`src/rtl/pwm_modport_if.sv`:
```
// PWM control/observation bundle: the driver programs duty, period and enable,
// the PWM block consumes them and the monitor watches the waveform and period strobe.
interface pwm_intf #(
    parameter int WIDTH = 8
);
    logic [WIDTH-1:0] pwm_value;
    logic [WIDTH-1:0] pwm_range;
    logic             pwm_en;
    logic             pwm_period;
    logic             pwm_out;

    modport master (
        output pwm_value,
        output pwm_range,
        output pwm_en,
        input  pwm_period,
        input  pwm_out
    );

    modport slave (
        input  pwm_value,
        input  pwm_range,
        input  pwm_en,
        output pwm_period,
        output pwm_out
    );

    modport monitor (
        input pwm_value,
        input pwm_range,
        input pwm_en,
        input pwm_period,
        input pwm_out
    );
endinterface

```
`src/rtl/pwm_modport.sv`:
```
// Single-channel PWM generator with registered waveform and end-of-period strobe.
// Define PWM_SYNC_LOAD_EN to load duty/period shadows only at period wrap while running.
module pwm_modport #(
    parameter int WIDTH = 8
) (
    input  logic    clk,
    input  logic    reset,
    pwm_intf.slave  bus
);
    logic [WIDTH-1:0] r_cnt;
    logic [WIDTH-1:0] r_value_q;
    logic [WIDTH-1:0] r_range_q;
    logic             r_out;
    logic             r_period;
    logic             w_wrap;

    // Wrap is tested before the increment, so a full-range period never overflows.
    assign w_wrap = (r_cnt == r_range_q);

    always_ff @(posedge clk or negedge reset) begin
        if (!reset) begin
            r_cnt     <= '0;
            r_value_q <= '0;
            r_range_q <= '0;
            r_out     <= 1'b0;
            r_period  <= 1'b0;
        end else if (!bus.pwm_en) begin
            r_cnt     <= '0;
            r_out     <= 1'b0;
            r_period  <= 1'b0;
            r_value_q <= bus.pwm_value;
            r_range_q <= bus.pwm_range;
        end else begin
            r_cnt    <= w_wrap ? '0 : r_cnt + WIDTH'(1);
            r_out    <= (r_cnt < r_value_q);
            r_period <= w_wrap;
`ifdef PWM_SYNC_LOAD_EN
            if (w_wrap) begin
                r_value_q <= bus.pwm_value;
                r_range_q <= bus.pwm_range;
            end
`else
            r_value_q <= bus.pwm_value;
            r_range_q <= bus.pwm_range;
`endif
        end
    end

    assign bus.pwm_out    = r_out;
    assign bus.pwm_period = r_period;
endmodule

```
`src/flat_wrapper.sv`:
```
// flat-port wrapper written by rule: the top's interface ports become plain ports
module pwm_modport_flat 
#(
    parameter int WIDTH = 8
)
  (clk, reset, bus_pwm_value, bus_pwm_range, bus_pwm_en, bus_pwm_period, bus_pwm_out);
  pwm_intf #(.WIDTH(WIDTH)) bus_i ();
  input  logic clk;
  input  logic reset;
  input wire logic [$bits(bus_i.pwm_value)-1:0] bus_pwm_value;
  input wire logic [$bits(bus_i.pwm_range)-1:0] bus_pwm_range;
  input wire logic [$bits(bus_i.pwm_en)-1:0] bus_pwm_en;
  output wire logic [$bits(bus_i.pwm_period)-1:0] bus_pwm_period;
  output wire logic [$bits(bus_i.pwm_out)-1:0] bus_pwm_out;
  assign bus_i.pwm_value = bus_pwm_value;
  assign bus_i.pwm_range = bus_pwm_range;
  assign bus_i.pwm_en = bus_pwm_en;
  assign bus_pwm_period = bus_i.pwm_period;
  assign bus_pwm_out = bus_i.pwm_out;
  pwm_modport #(.WIDTH(WIDTH)) u_core (.clk(clk), .reset(reset), .bus(bus_i));
endmodule
```
`config.mk`:
```
export PLATFORM = ihp-sg13g2
export DESIGN_NAME = pwm_modport_flat
export DESIGN_NICKNAME = d
export VERILOG_FILES = /design/src/rtl/pwm_modport_if.sv /design/src/rtl/pwm_modport.sv /design/src/flat_wrapper.sv
export SDC_FILE = /design/constraint.sdc
export NUM_CORES = 1
export LEC_CHECK = 0
export ABC_AREA = 1
export BUFFER_PORTS_ARGS = -buffer_cell sg13g2_buf_4
export CAP_MARGIN = 20
export CORE_ASPECT_RATIO = 1.1
export CORE_UTILIZATION = 40
export CTS_CLUSTER_DIAMETER = 100
export DETAILED_ROUTE_END_ITERATION = 12
export PLACE_DENSITY = 0.67
export SLEW_MARGIN = 20
export SYNTH_ARGS = -nofsm -noshare
export SYNTH_HDL_FRONTEND = slang
export SYNTH_SLANG_ARGS = --single-unit
```
`constraint.sdc`:
```
create_clock -name clk -period 1 [get_ports clk]
set_input_delay 0.2 -clock clk [delete_from_list [all_inputs] [get_ports clk]]
set_output_delay 0.2 -clock clk [all_outputs]
set_load 0.1 [all_outputs]
```
`ihp-sg13g2_excerpts/config.mk`:
```
# Excerpt of ihp-sg13g2/config.mk
# A value set with ?= is a default, which the design's own settings replace.
export DONT_USE_CELLS += \
sg13g2_lgcp_1 \
sg13g2_sighold \
sg13g2_slgcp_1 \
sg13g2_dfrbp_2
export IO_PLACER_V ?= Metal2
export IO_PLACER_H ?= Metal3
export MIN_ROUTING_LAYER    ?= Metal2
export MAX_ROUTING_LAYER    ?= Metal5
```
`ihp-sg13g2_excerpts/tech.lef`:
```
# Excerpt of ihp-sg13g2/lef/sg13g2_tech.lef
LAYER Metal1
  TYPE ROUTING ;
  DIRECTION HORIZONTAL ;
  PITCH 0.42 ;
  WIDTH 0.16 ;
END Metal1
LAYER Metal2
  TYPE ROUTING ;
  DIRECTION VERTICAL ;
  PITCH 0.48 ;
  WIDTH 0.20 ;
END Metal2
LAYER Metal3
  TYPE ROUTING ;
  DIRECTION HORIZONTAL ;
  PITCH 0.42 ;
  WIDTH 0.20 ;
END Metal3
LAYER Metal4
  TYPE ROUTING ;
  DIRECTION VERTICAL ;
  PITCH 0.48 ;
  WIDTH 0.20 ;
END Metal4
LAYER Metal5
  TYPE ROUTING ;
  DIRECTION HORIZONTAL ;
  PITCH 0.42 ;
  WIDTH 0.20 ;
END Metal5
# Excerpt of ihp-sg13g2/lef/sg13g2_stdcell.lef
SITE CoreSite
  CLASS CORE ;
  SIZE 0.48 BY 3.78 ;
END CoreSite
```
`ihp-sg13g2_excerpts/setRC.tcl`:
```
# Excerpt of ihp-sg13g2/setRC.tcl
# Resistance in kohm and capacitance in pF, per um of wire. Final timing uses extracted values instead.
set_layer_rc -layer Metal2 -resistance 2.53519E-03 -capacitance 1.69121E-04
set_layer_rc -layer Metal3 -resistance 1.54329E-03 -capacitance 1.82832E-04
set_layer_rc -layer Metal4 -resistance 6.31424E-04 -capacitance 1.66454E-04
set_layer_rc -layer Metal5 -resistance 6.84051E-04 -capacitance 8.57431E-05
set_wire_rc -signal -resistance 2.07259E-03 -capacitance 1.73072E-04
set_wire_rc -clock -resistance 2.48603E-03 -capacitance 1.44812E-04
```
`ihp-sg13g2_excerpts/cells.lib`:
```
/* An excerpt, not the whole library; the values are those that the flow read. It holds, for a
   selection of cell families, the type with the most instances after synthesis of run 1. It also
   covers part of the worst setup path after layout of run 1. Delay tables are given for some arcs
   of that path, cut to the rows and columns near its slews and loads. Of an arc's conditions, only
   those that set its delay on the path are kept. Other cells, attributes and tables are omitted. */
/* ihp-sg13g2/lib/sg13g2_stdcell_typ_1p20V_25C.lib */
library (sg13g2_stdcell_typ_1p20V_25C) {
  delay_model : table_lookup;
  capacitive_load_unit (1,pf);
  leakage_power_unit : "1pW";
  time_unit : "1ns";
  voltage_unit : "1V";
  input_threshold_pct_fall : 50;
  input_threshold_pct_rise : 50;
  nom_temperature : 25;
  nom_voltage : 1.2;
  output_threshold_pct_fall : 50;
  output_threshold_pct_rise : 50;
  slew_lower_threshold_pct_fall : 20;
  slew_lower_threshold_pct_rise : 20;
  slew_upper_threshold_pct_fall : 80;
  slew_upper_threshold_pct_rise : 80;
  operating_conditions (sg13g2_stdcell_typ_1p20V_25C) {
    process : 1;
    temperature : 25;
    voltage : 1.2;
  }
  lu_table_template (TIMING_DELAY_7x7ds1) {
    variable_1 : input_net_transition;
    variable_2 : total_output_net_capacitance;
  }
  cell (sg13g2_dfrbpq_1) {
    area : 48.9888;
    cell_leakage_power : 510.516;
    pin (Q) {
      direction : "output";
      function : "IQ";
      max_capacitance : 0.3;
    }
    pin (CLK) {
      direction : "input";
      capacitance : 0.00276968;
    }
    pin (D) {
      direction : "input";
      capacitance : 0.00141962;
    }
    pin (RESET_B) {
      direction : "input";
      capacitance : 0.00508666;
    }
    ff (IQ,IQN) {
      clear : "RESET_B'";
      clocked_on : "CLK";
      next_state : "D";
    }
  }
  cell (sg13g2_dfrbpq_2) {
    area : 50.8032;
    pin (Q) {
      direction : "output";
      function : "IQ";
      max_capacitance : 0.6;
      timing () {
        related_pin : "CLK";
        timing_sense : non_unate;
        timing_type : rising_edge;
        cell_rise (TIMING_DELAY_7x7ds1) {
          index_1 ("0.0186, 0.0966, 0.174");
          index_2 ("0.001, 0.0468, 0.078");
          values ( \
            "0.167479, 0.239245, 0.282804", \
            "0.205028, 0.276785, 0.320311", \
            "0.230715, 0.302456, 0.345941" \
          );
        }
      }
    }
    pin (CLK) {
      direction : "input";
      capacitance : 0.00277906;
    }
    pin (D) {
      direction : "input";
      capacitance : 0.00142328;
    }
    pin (RESET_B) {
      direction : "input";
      capacitance : 0.00513072;
    }
    ff (IQ,IQN) {
      clear : "RESET_B'";
      clocked_on : "CLK";
      next_state : "D";
    }
  }
  cell (sg13g2_inv_1) {
    area : 5.4432;
    cell_leakage_power : 63.0032;
    pin (Y) {
      direction : "output";
      function : "!(A)";
      max_capacitance : 0.3;
    }
    pin (A) {
      direction : "input";
      capacitance : 0.00286745;
    }
  }
  cell (sg13g2_nand2_1) {
    area : 7.2576;
    cell_leakage_power : 81.2456;
    pin (Y) {
      direction : "output";
      function : "!(A*B)";
      max_capacitance : 0.3;
    }
    pin (A) {
      direction : "input";
      capacitance : 0.00288593;
    }
    pin (B) {
      direction : "input";
      capacitance : 0.00297812;
    }
  }
  cell (sg13g2_nand2_2) {
    area : 10.8864;
    pin (Y) {
      direction : "output";
      function : "!(A*B)";
      max_capacitance : 0.6;
      timing () {
        related_pin : "A";
        timing_sense : negative_unate;
        timing_type : combinational;
        cell_fall (TIMING_DELAY_7x7ds1) {
          index_1 ("0.0186, 0.0966, 0.174");
          index_2 ("0.001, 0.0468");
          values ( \
            "0.027759, 0.128487", \
            "0.0486642, 0.169885", \
            "0.0604594, 0.205843" \
          );
        }
      }
      timing () {
        related_pin : "B";
        timing_sense : negative_unate;
        timing_type : combinational;
        cell_fall (TIMING_DELAY_7x7ds1) {
          index_1 ("0.0186, 0.0966");
          index_2 ("0.001, 0.0468");
          values ( \
            "0.0335398, 0.133185", \
            "0.0573555, 0.170153" \
          );
        }
      }
    }
    pin (A) {
      direction : "input";
      capacitance : 0.00559162;
    }
    pin (B) {
      direction : "input";
      capacitance : 0.00571313;
    }
  }
  cell (sg13g2_nor2_1) {
    area : 7.2576;
    cell_leakage_power : 82.9235;
    pin (Y) {
      direction : "output";
      function : "!(A+B)";
      max_capacitance : 0.3;
    }
    pin (A) {
      direction : "input";
      capacitance : 0.00304068;
    }
    pin (B) {
      direction : "input";
      capacitance : 0.00291906;
    }
  }
  cell (sg13g2_nor2_2) {
    area : 10.8864;
    pin (Y) {
      direction : "output";
      function : "!(A+B)";
      max_capacitance : 0.3;
      timing () {
        related_pin : "B";
        timing_sense : negative_unate;
        timing_type : combinational;
        cell_rise (TIMING_DELAY_7x7ds1) {
          index_1 ("0.0186, 0.0966");
          index_2 ("0.001, 0.0234");
          values ( \
            "0.0310609, 0.0993172", \
            "0.0515849, 0.133242" \
          );
        }
      }
    }
    pin (A) {
      direction : "input";
      capacitance : 0.00580332;
    }
    pin (B) {
      direction : "input";
      capacitance : 0.00560432;
    }
  }
  cell (sg13g2_nor2b_2) {
    area : 12.7008;
    pin (Y) {
      direction : "output";
      function : "!(A+!B_N)";
      max_capacitance : 0.6;
      timing () {
        related_pin : "A";
        timing_sense : negative_unate;
        timing_type : combinational;
        cell_rise (TIMING_DELAY_7x7ds1) {
          index_1 ("0.0186, 0.0966");
          index_2 ("0.001, 0.0468, 0.078");
          values ( \
            "0.0307219, 0.166918, 0.257092", \
            "0.0513053, 0.202243, 0.292557" \
          );
        }
      }
    }
    pin (A) {
      direction : "input";
      capacitance : 0.00567165;
    }
    pin (B_N) {
      direction : "input";
      capacitance : 0.00268047;
    }
  }
  cell (sg13g2_nor3_2) {
    area : 16.3296;
    pin (Y) {
      direction : "output";
      function : "!(A+B+C)";
      max_capacitance : 0.6;
      timing () {
        related_pin : "B";
        timing_sense : negative_unate;
        timing_type : combinational;
        cell_rise (TIMING_DELAY_7x7ds1) {
          index_1 ("0.0186, 0.0966");
          index_2 ("0.001, 0.0468");
          values ( \
            "0.0646975, 0.269395", \
            "0.0892436, 0.298488" \
          );
        }
      }
    }
    pin (A) {
      direction : "input";
      capacitance : 0.00575969;
    }
    pin (B) {
      direction : "input";
      capacitance : 0.0057518;
    }
    pin (C) {
      direction : "input";
      capacitance : 0.00557185;
    }
  }
  cell (sg13g2_xnor2_1) {
    area : 14.5152;
    pin (Y) {
      direction : "output";
      function : "!(A^B)";
      max_capacitance : 0.3;
      timing () {
        related_pin : "B";
        timing_sense : positive_unate;
        timing_type : combinational;
        when : "A";
        cell_fall (TIMING_DELAY_7x7ds1) {
          index_1 ("0.0186, 0.0966");
          index_2 ("0.001, 0.0234, 0.039");
          values ( \
            "0.0719399, 0.16319, 0.226812", \
            "0.103958, 0.197621, 0.261463" \
          );
        }
      }
    }
    pin (A) {
      direction : "input";
      capacitance : 0.00562179;
    }
    pin (B) {
      direction : "input";
      capacitance : 0.00508831;
    }
  }
}
```
# Word-level counts from Yosys, hierarchy flattened

Index checks and enable logic that the tools add are counted.

Order comparisons: 1
Multiplexer cells: 4
Equality and inequality tests: 1
Add/sub/neg operators: 1

Operator list:

| cell                                        | number |
|---|---|
| 2-to-1 mux 8 bit                            | 2 |
| adder 8 x 1 -> 8 bit, second input constant | 1 |
| equality test 8 bit                         | 1 |
| < comparator 8 bit                          | 1 |
| 2-to-1 mux 1 bit                            | 2 |

Register bits after elaboration: 26

# Logic depth before layout (Yosys ltp)

Gate-level depths: netlist of run 1.

Word-level depth: 3
Depth in mapped cells: 9
Mapped depth without buffers: 9

# Worst setup path after synthesis of run 1

No wires, ideal clock.

Path type: register to register
From: reg u_core.r_cnt[1]
To: reg u_core.r_cnt[7]
Setup time: 0.119 ns
Data required time: 0.881 ns
Cell stages (with the launch flop): 8
Arrival time: 0.740 ns
Period minus slack after synthesis: 0.859 ns
Setup slack: 0.141 ns
Path through: dfrbpq_1 nand2_2 nor2b_2 nand2_2 nor3_2 nand2_2 xnor2_1 nor2_2

Word-level cells in the longest chain between the ends: 3

RTL lines:

| item                                                               | RTL line                             | text |
|---|---|---|
| start: declaration                                                 | pwm_modport.sv:10                    | `logic [WIDTH-1:0] r_cnt;` |
| start signal: assignment                                           | pwm_modport.sv:34                    | `r_cnt <= w_wrap ? '0 : r_cnt + WIDTH'(1);` |
| adder 8 x 1 -> 8 bit / equality test 8 bit (equally long branches) | pwm_modport.sv:34, pwm_modport.sv:18 |  |
| 2-to-1 mux 8 bit *                                                 | pwm_modport.sv:34                    |  |
| 2-to-1 mux 8 bit *                                                 | pwm_modport.sv:27                    | `end else if (!bus.pwm_en) begin` |

Every way passes the cells marked *; elsewhere a longest branch is shown, timed or not.

# Worst setup path after layout of run 1

Ends and elaborated chain as after synthesis.

# Use of the excerpt's cells after synthesis of run 1

Cells by type:

| cell                         | number | area of all instances (µm²) |
|---|---|---|
| dfrbpq_1                     | 26     | 1273.7 |
| nand2_1                      | 13     | 94.3 |
| inv_1                        | 13     | 70.8 |
| nor2_1                       | 9      | 65.3 |
| xnor2_1                      | 5      | 72.6 |
| nand2_2                      | 4      | 43.5 |
| nor3_2                       | 1      | 16.3 |
| nor2b_2                      | 1      | 12.7 |
| nor2_2                       | 1      | 10.9 |
| types not in the excerpt (7) | 24     | 250.3 |
| total                        | 97     | 1910.4 |

# Worst setup path after layout of run 1, arc by arc

Extracted parasitics: loads include the wires, and delays are computed at the effective capacitance, not at the whole load.

Path type: register to register
Clock arrival at the launching flip-flop: 0.1990 ns

Arcs:

| cell     | pins     | transitions  | input wire delay (ns) | slew at the input (ns) | fanout | load (pF) | arc delay (ns) | arrival at the output (ns) |
|---|---|---|---|---|---|---|---|---|
| dfrbpq_2 | CLK to Q | rise to rise | 0.0000                | 0.0700                 | 5      | 0.0246    | 0.2290         | 0.4280 |
| nand2_2  | B to Y   | rise to fall | 0.0003                | 0.0615                 | 2      | 0.0097    | 0.0669         | 0.4952 |
| nor2b_2  | A to Y   | fall to rise | 0.0001                | 0.0473                 | 2      | 0.0107    | 0.0683         | 0.5636 |
| nand2_2  | A to Y   | rise to fall | 0.0001                | 0.0640                 | 3      | 0.0135    | 0.0707         | 0.6343 |
| nor3_2   | B to Y   | fall to rise | 0.0001                | 0.0572                 | 3      | 0.0150    | 0.1401         | 0.7745 |
| nand2_2  | A to Y   | rise to fall | 0.0002                | 0.1274                 | 2      | 0.0093    | 0.0772         | 0.8519 |
| xnor2_1  | B to Y   | fall to fall | 0.0001                | 0.0561                 | 1      | 0.0061    | 0.1082         | 0.9602 |
| nor2_2   | B to Y   | fall to rise | 0.0000                | 0.0577                 | 1      | 0.0019    | 0.0443         | 1.0045 |

Arrival time: 1.0045 ns
Data required time: 1.0902 ns
Setup slack: 0.0857 ns

==> results.md, run 1 <==
* Peak VDD IR at 9.99 mV
* Clock buffer count from CTS at 5
* Synth-to-layout area growth at 21.1%
* Post-Syn Area per Cell at 19.7 µm²
* IO Count at 21
* Initial antenna violation count at 0
* Final Skew at about 0.0063 ns
* Worst EP arrival at 1.00 ns
* FF+latch count, synth at 26
* Pin count of the biggest net entering global routing at 9
* Synth Warn # at 1
* RSZ-0062 raised after global routing: no
* Max Cap Viol at 0
* Antenna diode count at 0
* Post-DP HPWL at 2.06 mm
* Area of the core at between 4000 and 5000 µm²
* IO buf count at 20
* Worst-Margin Slew at around 0.21 ns
* Final Wtd Congestion at between 0.4 and 0.5
* Crit path capture type: flop
* FMAX at 1090 MHz
* Status: finished clean
* Clock latency on the worst-skew pair at roughly 0.2 ns
* # setup viols final at 0
* Vias in the first global route at approximately 730
* Reg clk slew, reported paths at around 0.07 ns
* Post-synthesis cell area at 1910 µm²
* DR WL/cell at about 20 µm
* Die W at 101 µm
* Final Slew Violations at 0
* CTS tree: done
* GR Overflow Total at 0
* Synth unique cells at 16
* Max-fanout violation count at 0
* Via Count at approximately 700
* Max Root-Sink Buffers at 2
* Relative slew slack at 91.5%
* Starting density of the core at 43.0%
* First-pass GRT wire length at around 4.3 mm
* Drt pass-1 iters at 4
* Final-layout fill cell count at 251
* FP Rows at 18
* ANT nets after route at 0
* CTS root buffer: buf_2
* Die area at around 11000 µm²
* Tapcell Cnt at 0
* Fin crit share at between 90% and 100%
* Final core occ at between 50% and 60%
* Number of DRC markers in iteration 0 at 16
* Fraction of layout cells with a size suffix above 1 at 26.7%
* Tot GR Track Use at ~3.9%
* Final #Nets at 150
* PD cells at 799 nW/µm²
* Hold-fix buffers, CTS at 0
* Critical path launch point type: flop
* Routed WL at about 2.6 mm
* Htree depth at 2
* CTS Sinks at 26
* Die Ht at about 110 µm
* Crit path time final at between 0.9 and 1 ns
* DRC violations left at 0
* Critical path required time at 1.09 ns
* Cells after Synth at 97
* Pwr Total at around 1.8 mW
* CP Class: reg -> reg
* TNS Setup at 0 ns
* Vias/cell at between 5 and 6
* Seq/Total Area, Yosys at 66.7%
* Final Hold Fails at 0
* Critical Path Fanout Max at 5
* Static Leak at 146 nW
* Net Count, Synth at around 120
* Worst min-delay path category: in -> reg
==> area by class of cell <==
class / count / area (µm²) / share of cell area [%]
clock buffers: 5 / 45.4 / 1.96
clock inverters: 2 / 10.9 / 0.471
inverters: 13 / 70.8 / 3.06
multi-input cells: 58 / 566 / 24.5
flip-flops and latches: 26 / 1280 / 55.3
repair buffers: 27 / 341 / 14.7
==> path summary, 6_finish.rpt <==
path,from,to,slack (ns),cells past startpoint
setup reg to reg,u_core.r_cnt[1],u_core.r_cnt[7],0.09,7
hold / removal,bus_pwm_value[5],u_core.r_value_q[5],0.08,1
setup / recovery,u_core.r_cnt[1],u_core.r_cnt[7],0.09,7
hold reg to reg,u_core.r_cnt[0],u_core.r_cnt[0],0.31,1
max in group asynchronous,reset,u_core.r_range_q[6],0.53,2
min in group asynchronous,reset,u_core.r_cnt[0],0.20,1
==> per-layer routing <==
layer	GRT usage [%]	wire, µm
Metal5	0	0
Metal4	0	73
Metal3	5.37	985
Metal2	11.1	1550
==> cells by family (layout without fill, tap and decap cells) <==
logic type / after synthesis / in the layout / share of synthesized area [%]
compound gates: 6 / 6 / 3.13
simple gates: 42 / 42 / 18.9
buf+inv: 13 / 47 / 3.70
flops: 26 / 26 / 66.7
xor+xnor: 10 / 10 / 7.60
==> worst max-delay path: stages (launching register included) <==
cell	delay (ns)
dfrbpq_2	0.23
nand2_2	0.07
nor2b_2	0.07
nand2_2	0.07
nor3_2	0.14
nand2_2	0.08
xnor2_1	0.11
nor2_2	0.04
==> cells in the mapped netlist <==
cell	number	area share, %
o21ai_1	2	0.95
xnor2_1	5	3.8
nor3_2	1	0.85
a22oi_1	3	1.7
nor2_1	9	3.4
nand2b_1	2	0.95
dfrbpq_1	26	67
nand2_1	13	4.9
nor2_2	1	0.57
nor3_1	8	3.8
nor2b_2	1	0.66
xor2_1	5	3.8
nor2b_1	3	1.4
a21oi_1	1	0.47
nand2_2	4	2.3
inv_1	13	3.7
==> metrics by stage <==
| step | hold slack, ns | area [µm²] | setup WS, ns | cells |
|---|---|---|---|---|
| final | 0.0756 | 2310 | 0.0857 | 131 |
| after global routing | 0.0366 | 2310 | 0.000125 | 131 |
| after CTS | 0.0657 | 2290 | 0.0428 | 128 |
| after detailed placement | 0.292 | 2230 | 0.0648 | 121 |
| after global placement | 0.292 | 2230 | 0.0988 | 121 |
| after floorplan | 0.232 | 1910 | 0.141 | 97 |
==> report_power, final <==
group	internal, mW	total [mW]	switching, mW
sequential	1.42	1.43	0.0162
combinational	0.0621	0.108	0.0458
clock	0.106	0.308	0.201
total	1.58	1.85	0.263
==> sequential cells by signal (all words and copies together), names as in the netlist <==
| register | flops |
|---|---|
| u_core.bus.pwm_out | 1 |
| u_core.bus.pwm_period | 1 |
| u_core.r_cnt | 8 |
| u_core.r_range_q | 8 |
| u_core.r_value_q | 8 |
==> cell usage in the layout, fill, tap and decap left out, types with 2 or more instances in the layout <==
master    Yosys  routed
nand2_1      13      13
buf_2         0       5
o21ai_1       2       2
nor2b_1       3       3
xor2_1        5       5
nand2_2       4       4
nor2_1        9       9
dfrbpq_2      0       3
dfrbpq_1     26      23
xnor2_1       5       5
nand2b_1      2       2
a22oi_1       3       3
buf_4         0      20
nor3_1        8       8
buf_1         0       7
inv_1        13      15
==> timing repair <==
item	CTS	global route
setup buffers	0	3
gates resized for setup	0	3
setup endpoints to repair	0	3
endpoints found under the hold margin	0	0
Power figures use the tool's default switching activity.
==> run 2, diff against run 1 <==
- BUFFER_PORTS_ARGS: -buffer_cell sg13g2_buf_4 -> -buffer_cell sg13g2_buf_2
==> run 2 against run 1 <==
Die area did not move. Non-clock buffer count fell by 2. Setup slack improved by 0.0084 ns. Clock power barely moved. Critical path type unchanged.
==> results.md, run 2 (synthesized netlist as in run 1, its figures left out) <==
* Status: finished clean
* Largest registers in the final layout: u_core.r_cnt x8, u_core.r_range_q x8, u_core.r_value_q x8
* Initial antenna violation count at 0
* Htree depth at 2
* Final Slew Violations at 0
* Fin crit share at 90.6%
* WHS Endpoint: u_core.r_range_q[6]
* Static Leak at about 150 nW
* Critical path required time at 1.08 ns
* Hold-fix buffers, CTS at 0
* Area of the core at between 4000 and 5000 µm²
* DRC violations left at 0
* Post-DP HPWL at just under 2 mm
* TNS Setup at 0 ns
* Synth-to-layout area growth at 14.6%
* Die W at between 100 and 150 µm
* CTS tree: done
* Die Ht at approximately 110 µm
* Max stage delay cell, worst path: dfrbpq_2
* CP bufs+invs at 0
* FMAX at about 1100 MHz
* IO buf count at 20
* Crit path top cell by count: nand2_2
* Final Wtd Congestion at between 0.4 and 0.5
* CTS root buffer: buf_2
* ANT nets after route at 0
* Max Cap Viol at 0
* Peak VDD IR at 5.70 mV
* Via Count at 668
* Hold_sp: bus_pwm_range[6]
* Tapcell Cnt at 0
* Commonest cells after routing, fill and taps aside: 25 x buf_2, 23 x dfrbpq_1, 15 x inv_1, 13 x nand2_1, 9 x nor2_1
* Final Hold Fails at 0
* Worst hold path stage count at 1
* Family with the most delay on the worst path: simple AND/OR/NAND/NOR gates
* Antenna diode count at 0
* Reg-to-reg critical path endpoint: u_core.r_cnt[7]
* Area of the multi-input gates at ~570 µm²
* Metal2 wire length at between 1.5 and 2 mm
* Tot GR Track Use at roughly 3.7%
* Max Root-Sink Buffers at 2
* Setup bufs post-CTS at 0
* Worst Reg2Reg Path Length in Cells at 7
* Reg clk slew, reported paths at roughly 0.07 ns
* CTS Sinks at 26
* Final-layout fill cell count at 269
* Max-fanout violation count at 0
* Storage cell area at 1280 µm²
* DR WL Metal4 at 15 µm
* Final #Nets at 148
* Die area at about 11000 µm²
* Commonest non-fill, non-tap cell in the layout: buf_2
* Crit-path cells: nand2_2 -> nor2b_2 -> nand2_2 -> nor3_2 -> nand2_2 -> xnor2_1 -> nor2_2
* Worst-Margin Slew at around 0.21 ns
* CP Class: reg -> reg
* DR WL/cell at between 15 and 20 µm
* Routed WL at about 2.5 mm
* FP Rows at 18
* Crit path time final at 0.906 ns
* Final Skew at about 0.0023 ns
* # setup viols final at 0
* Starting density of the core at 43.0%
* Fraction of layout cells with a size suffix above 1 at approximately 27%
* Post-DP Area at around 2100 µm²
* R2R Path Start: u_core.r_cnt[1]
* Worst min-delay path category: in -> reg
* Critical Path Fanout Max at 5
* Crit path capture type: flop
* PD cells at 837 nW/µm²
* Routed Metal3 length at around 950 µm
* Cell area after layout at between 2000 and 2500 µm²
* RSZ-0062 raised after global routing: no
* Number of DRC markers in iteration 0 at 25
* Critical path launch point type: flop
* Clock latency on the worst-skew pair at around 0.20 ns
* IO Count at 21
* Relative slew slack at approximately nine tenths
* Pin count of the biggest net entering global routing at 9
* Vias/cell at ~5.2
* Worst EP arrival at just under 1 ns
* Drt pass-1 iters at 4
* FF-to-FF setup slack at approximately 0.094 ns
* Max incr delay on CP at 0.23 ns
* Clock buffer count from CTS at 5
* Vias in the first global route at a little over 700
* First-pass GRT wire length at around 4.2 mm
* GR Overflow Total at 0
[run 2: cell types whose count changed in the layout (fill, tap and decap cells not counted), sizes merged]
cell	previous run	this run
buf	32	30
[run 2: how the worst max path moves through the flow]
stage | startpoint | end | cells after the start
2_1_floorplan | u_core.r_cnt[1] | u_core.r_cnt[7] | 7
3_3_place_gp | u_core.r_cnt[1] | u_core.r_cnt[7] | 7
3_5_place_dp | u_core.r_cnt[1] | u_core.r_cnt[7] | 7
4_1_cts | u_core.r_cnt[1] | u_core.r_cnt[7] | 7
5_1_grt | u_core.r_cnt[6] | u_core.r_cnt[3] | 6
6_report | u_core.r_cnt[1] | u_core.r_cnt[7] | 7
[run 2: report_power, final]
part | switching (mW) | internal, mW
clock | 0.203 | 0.107
sequential | 0.0164 | 1.42
combinational | 0.0464 | 0.0464
total | 0.265 | 1.57
[run 2: final cells by class]
| type | count | share of cell area [%] |
|---|---|---|
| clock buffers | 5 | 2.07 |
| clock inverters | 2 | 0.497 |
| inverters | 13 | 3.23 |
| multi-input cells | 58 | 25.8 |
| flip-flops and latches | 26 | 58.4 |
| repair buffers | 25 | 9.94 |
[run 2: metrics by stage]
stage                     total power [mW]  hold WS [ns]  worst slack, ns  utilization [%]  cells
after detailed placement              1.55         0.291           0.0789             47.9    122
after CTS                             1.84        0.0710           0.0519             49.2    129
after global placement                1.55         0.291            0.104             47.9    122
final                                 1.83        0.0806           0.0941             49.3    129
after global routing                  1.90        0.0466          0.00447             49.3    129
after floorplan                       1.50         0.232            0.141                -     97
[run 2: metal layers]
layer / vias to the layer above / global-route usage (%) / part of all wire, %
Metal2: 277 / 10.7 / 61
Metal1: 387 / - / -
Metal3: 4 / 5.11 / 38
Metal5: - / 0 / 0
Metal4: 0 / 0 / 0.60
[run 2: timing repair]
action / CTS / global route
endpoints found under the setup margin: 0 / 7
endpoints found under the hold margin: 0 / 0
gates resized for setup: 0 / 3
==> run 3, diff against run 2 <==
- RECOVER_POWER: default -> 50
==> run 3 against run 2 <==
Clock skew hardly changed. Hold slack hardly changed. Critical path type unchanged. Power hardly changed. Largest power group unchanged. First-iteration DRC count is 4.0% lower. Count of clock-buffer cells in the layout stayed put. Critical endpoint unchanged.
==> results.md, run 3 (synthesized netlist as in run 1, its figures left out) <==
* Fraction of layout cells with a size suffix above 1 at between 20% and 30%
* Vias in the first global route at slightly above 700
* DRC violations left at 0
* Tot GR Track Use at between 3 and 4%
* # setup viols final at 0
* Synth-to-layout area growth at 14.4%
* ANT nets after route at 0
* Die area at roughly 11000 µm²
* FMAX at 1100 MHz
* Final #Nets at 148
* Max Cap Viol at 0
* Worst min-delay path category: in -> reg
* Static Leak at approximately 150 nW
* Commonest cells after routing, fill and taps aside: 23 x buf_2, 23 x dfrbpq_1, 15 x inv_1, 13 x nand2_1, 9 x nor2_1
* Critical path required time at roughly 1.1 ns
* Final Hold Fails at 0
* RSZ-0062 raised after global routing: no
* DR WL/cell at between 15 and 20 µm
* Pin count of the biggest net entering global routing at 9
* Critical path launch point type: flop
* Crit path time final at roughly 0.91 ns
* Initial antenna violation count at 0
* Die W at between 100 and 150 µm
* IO Count at 21
* Peak VDD IR at between 5 and 6 mV
* Die Ht at 107 µm
* Tapcell Cnt at 0
* Final-layout fill cell count at between 200 and 300
* Final Skew at about 0.0022 ns
* PD cells at between 800 and 900 nW/µm²
* Worst EP arrival at 0.99 ns
* Number of DRC markers in iteration 0 at 24
* Clock buffer count from CTS at 5
* Htree depth at 2
* CTS root buffer: buf_2
* IO buf count at 20
* CTS tree: done
* Crit path capture type: flop
* TNS Setup at 0 ns
* Largest registers in the final layout: u_core.r_cnt x8, u_core.r_range_q x8, u_core.r_value_q x8
* Clock latency on the worst-skew pair at about 0.20 ns
* Vias/cell at 5.13
* Critical Path Fanout Max at 5
* CP Class: reg -> reg
* GR Overflow Total at 0
* Area of the core at between 4000 and 5000 µm²
* Final core occ at between 40 and 50%
* Pwr Total at approximately 1.8 mW
* FP Rows at 18
* Worst-Margin Slew at 0.214 ns
* First-pass GRT wire length at 4.20 mm
* Via Count at about 660
* Post-DP HPWL at ~2.0 mm
* Max Root-Sink Buffers at 2
* Max-fanout violation count at 0
* Cell area after layout at between 2000 and 2500 µm²
* Antenna diode count at 0
* Starting density of the core at about 43%
* Reg clk slew, reported paths at approximately 0.07 ns
* Hold-fix buffers, CTS at 0
* Routed WL at around 2.5 mm
* Cts repair resizes at 0
* Final Slew Violations at 0
* Setup bufs post-CTS at 0
* Post-DP Area at between 2000 and 2500 µm²
* Drt pass-1 iters at 4
* Relative slew slack at approximately nine tenths
* CTS Sinks at 26
* Fin crit share at 90.5%
* Status: finished clean
* Final Wtd Congestion at 0.473
==> run 3: cell type report <==
class / instances / area, µm² / share of cell area, %
timing repair buffer: 25 / 214 / 9.79
clock buffer: 5 / 45.4 / 2.07
inverter: 13 / 70.8 / 3.24
clock inverter: 2 / 10.9 / 0.498
multi-input combinational: 58 / 566 / 25.9
sequential: 26 / 1280 / 58.5
==> run 3: per-layer routing <==
layer | wire, µm | vias to the layer above | track usage (%) | part of all wire (%)
Metal1 | - | 387 | - | -
Metal2 | 1530 | 271 | 10.7 | 62
Metal3 | 938 | 4 | 5.11 | 38
Metal4 | 15 | 0 | 0 | 0.60
Metal5 | 0 | - | 0 | 0
==> run 3: worst paths after layout <==
path	start	to	slack [ns]	cells after the start
setup / recovery	u_core.r_cnt[1]	u_core.r_cnt[7]	0.09	7
hold / removal	bus_pwm_range[6]	u_core.r_range_q[6]	0.08	1
max in group asynchronous	reset	u_core.r_range_q[4]	0.44	2
hold reg to reg	u_core.r_cnt[0]	u_core.r_cnt[0]	0.30	1
min in group asynchronous	reset	u_core.r_cnt[1]	0.31	1
setup reg to reg	u_core.r_cnt[1]	u_core.r_cnt[7]	0.09	7
==> run 3: power by group <==
part / internal, mW / switching [mW]
combinational: 0.0456 / 0.0463
sequential: 1.42 / 0.0164
clock: 0.107 / 0.202
total: 1.57 / 0.265
==> run 3: through the flow <==
step | hold slack (ns) | worst slack, ns | cells
2_1_floorplan | 0.232 | 0.141 | 97
6_report | 0.0806 | 0.0950 | 129
3_3_place_gp | 0.291 | 0.104 | 122
4_1_cts | 0.0710 | 0.0519 | 129
3_5_place_dp | 0.291 | 0.0789 | 122
5_1_grt | 0.0466 | 0.00447 | 129
==> run 3: worst max-delay path, cell delays in order (launching register included) <==
cell	delay, ns
dfrbpq_2	0.23
nand2_2	0.07
nor2b_2	0.08
nand2_2	0.07
nor3_2	0.12
nand2_2	0.07
xnor2_1	0.11
nor2_2	0.04
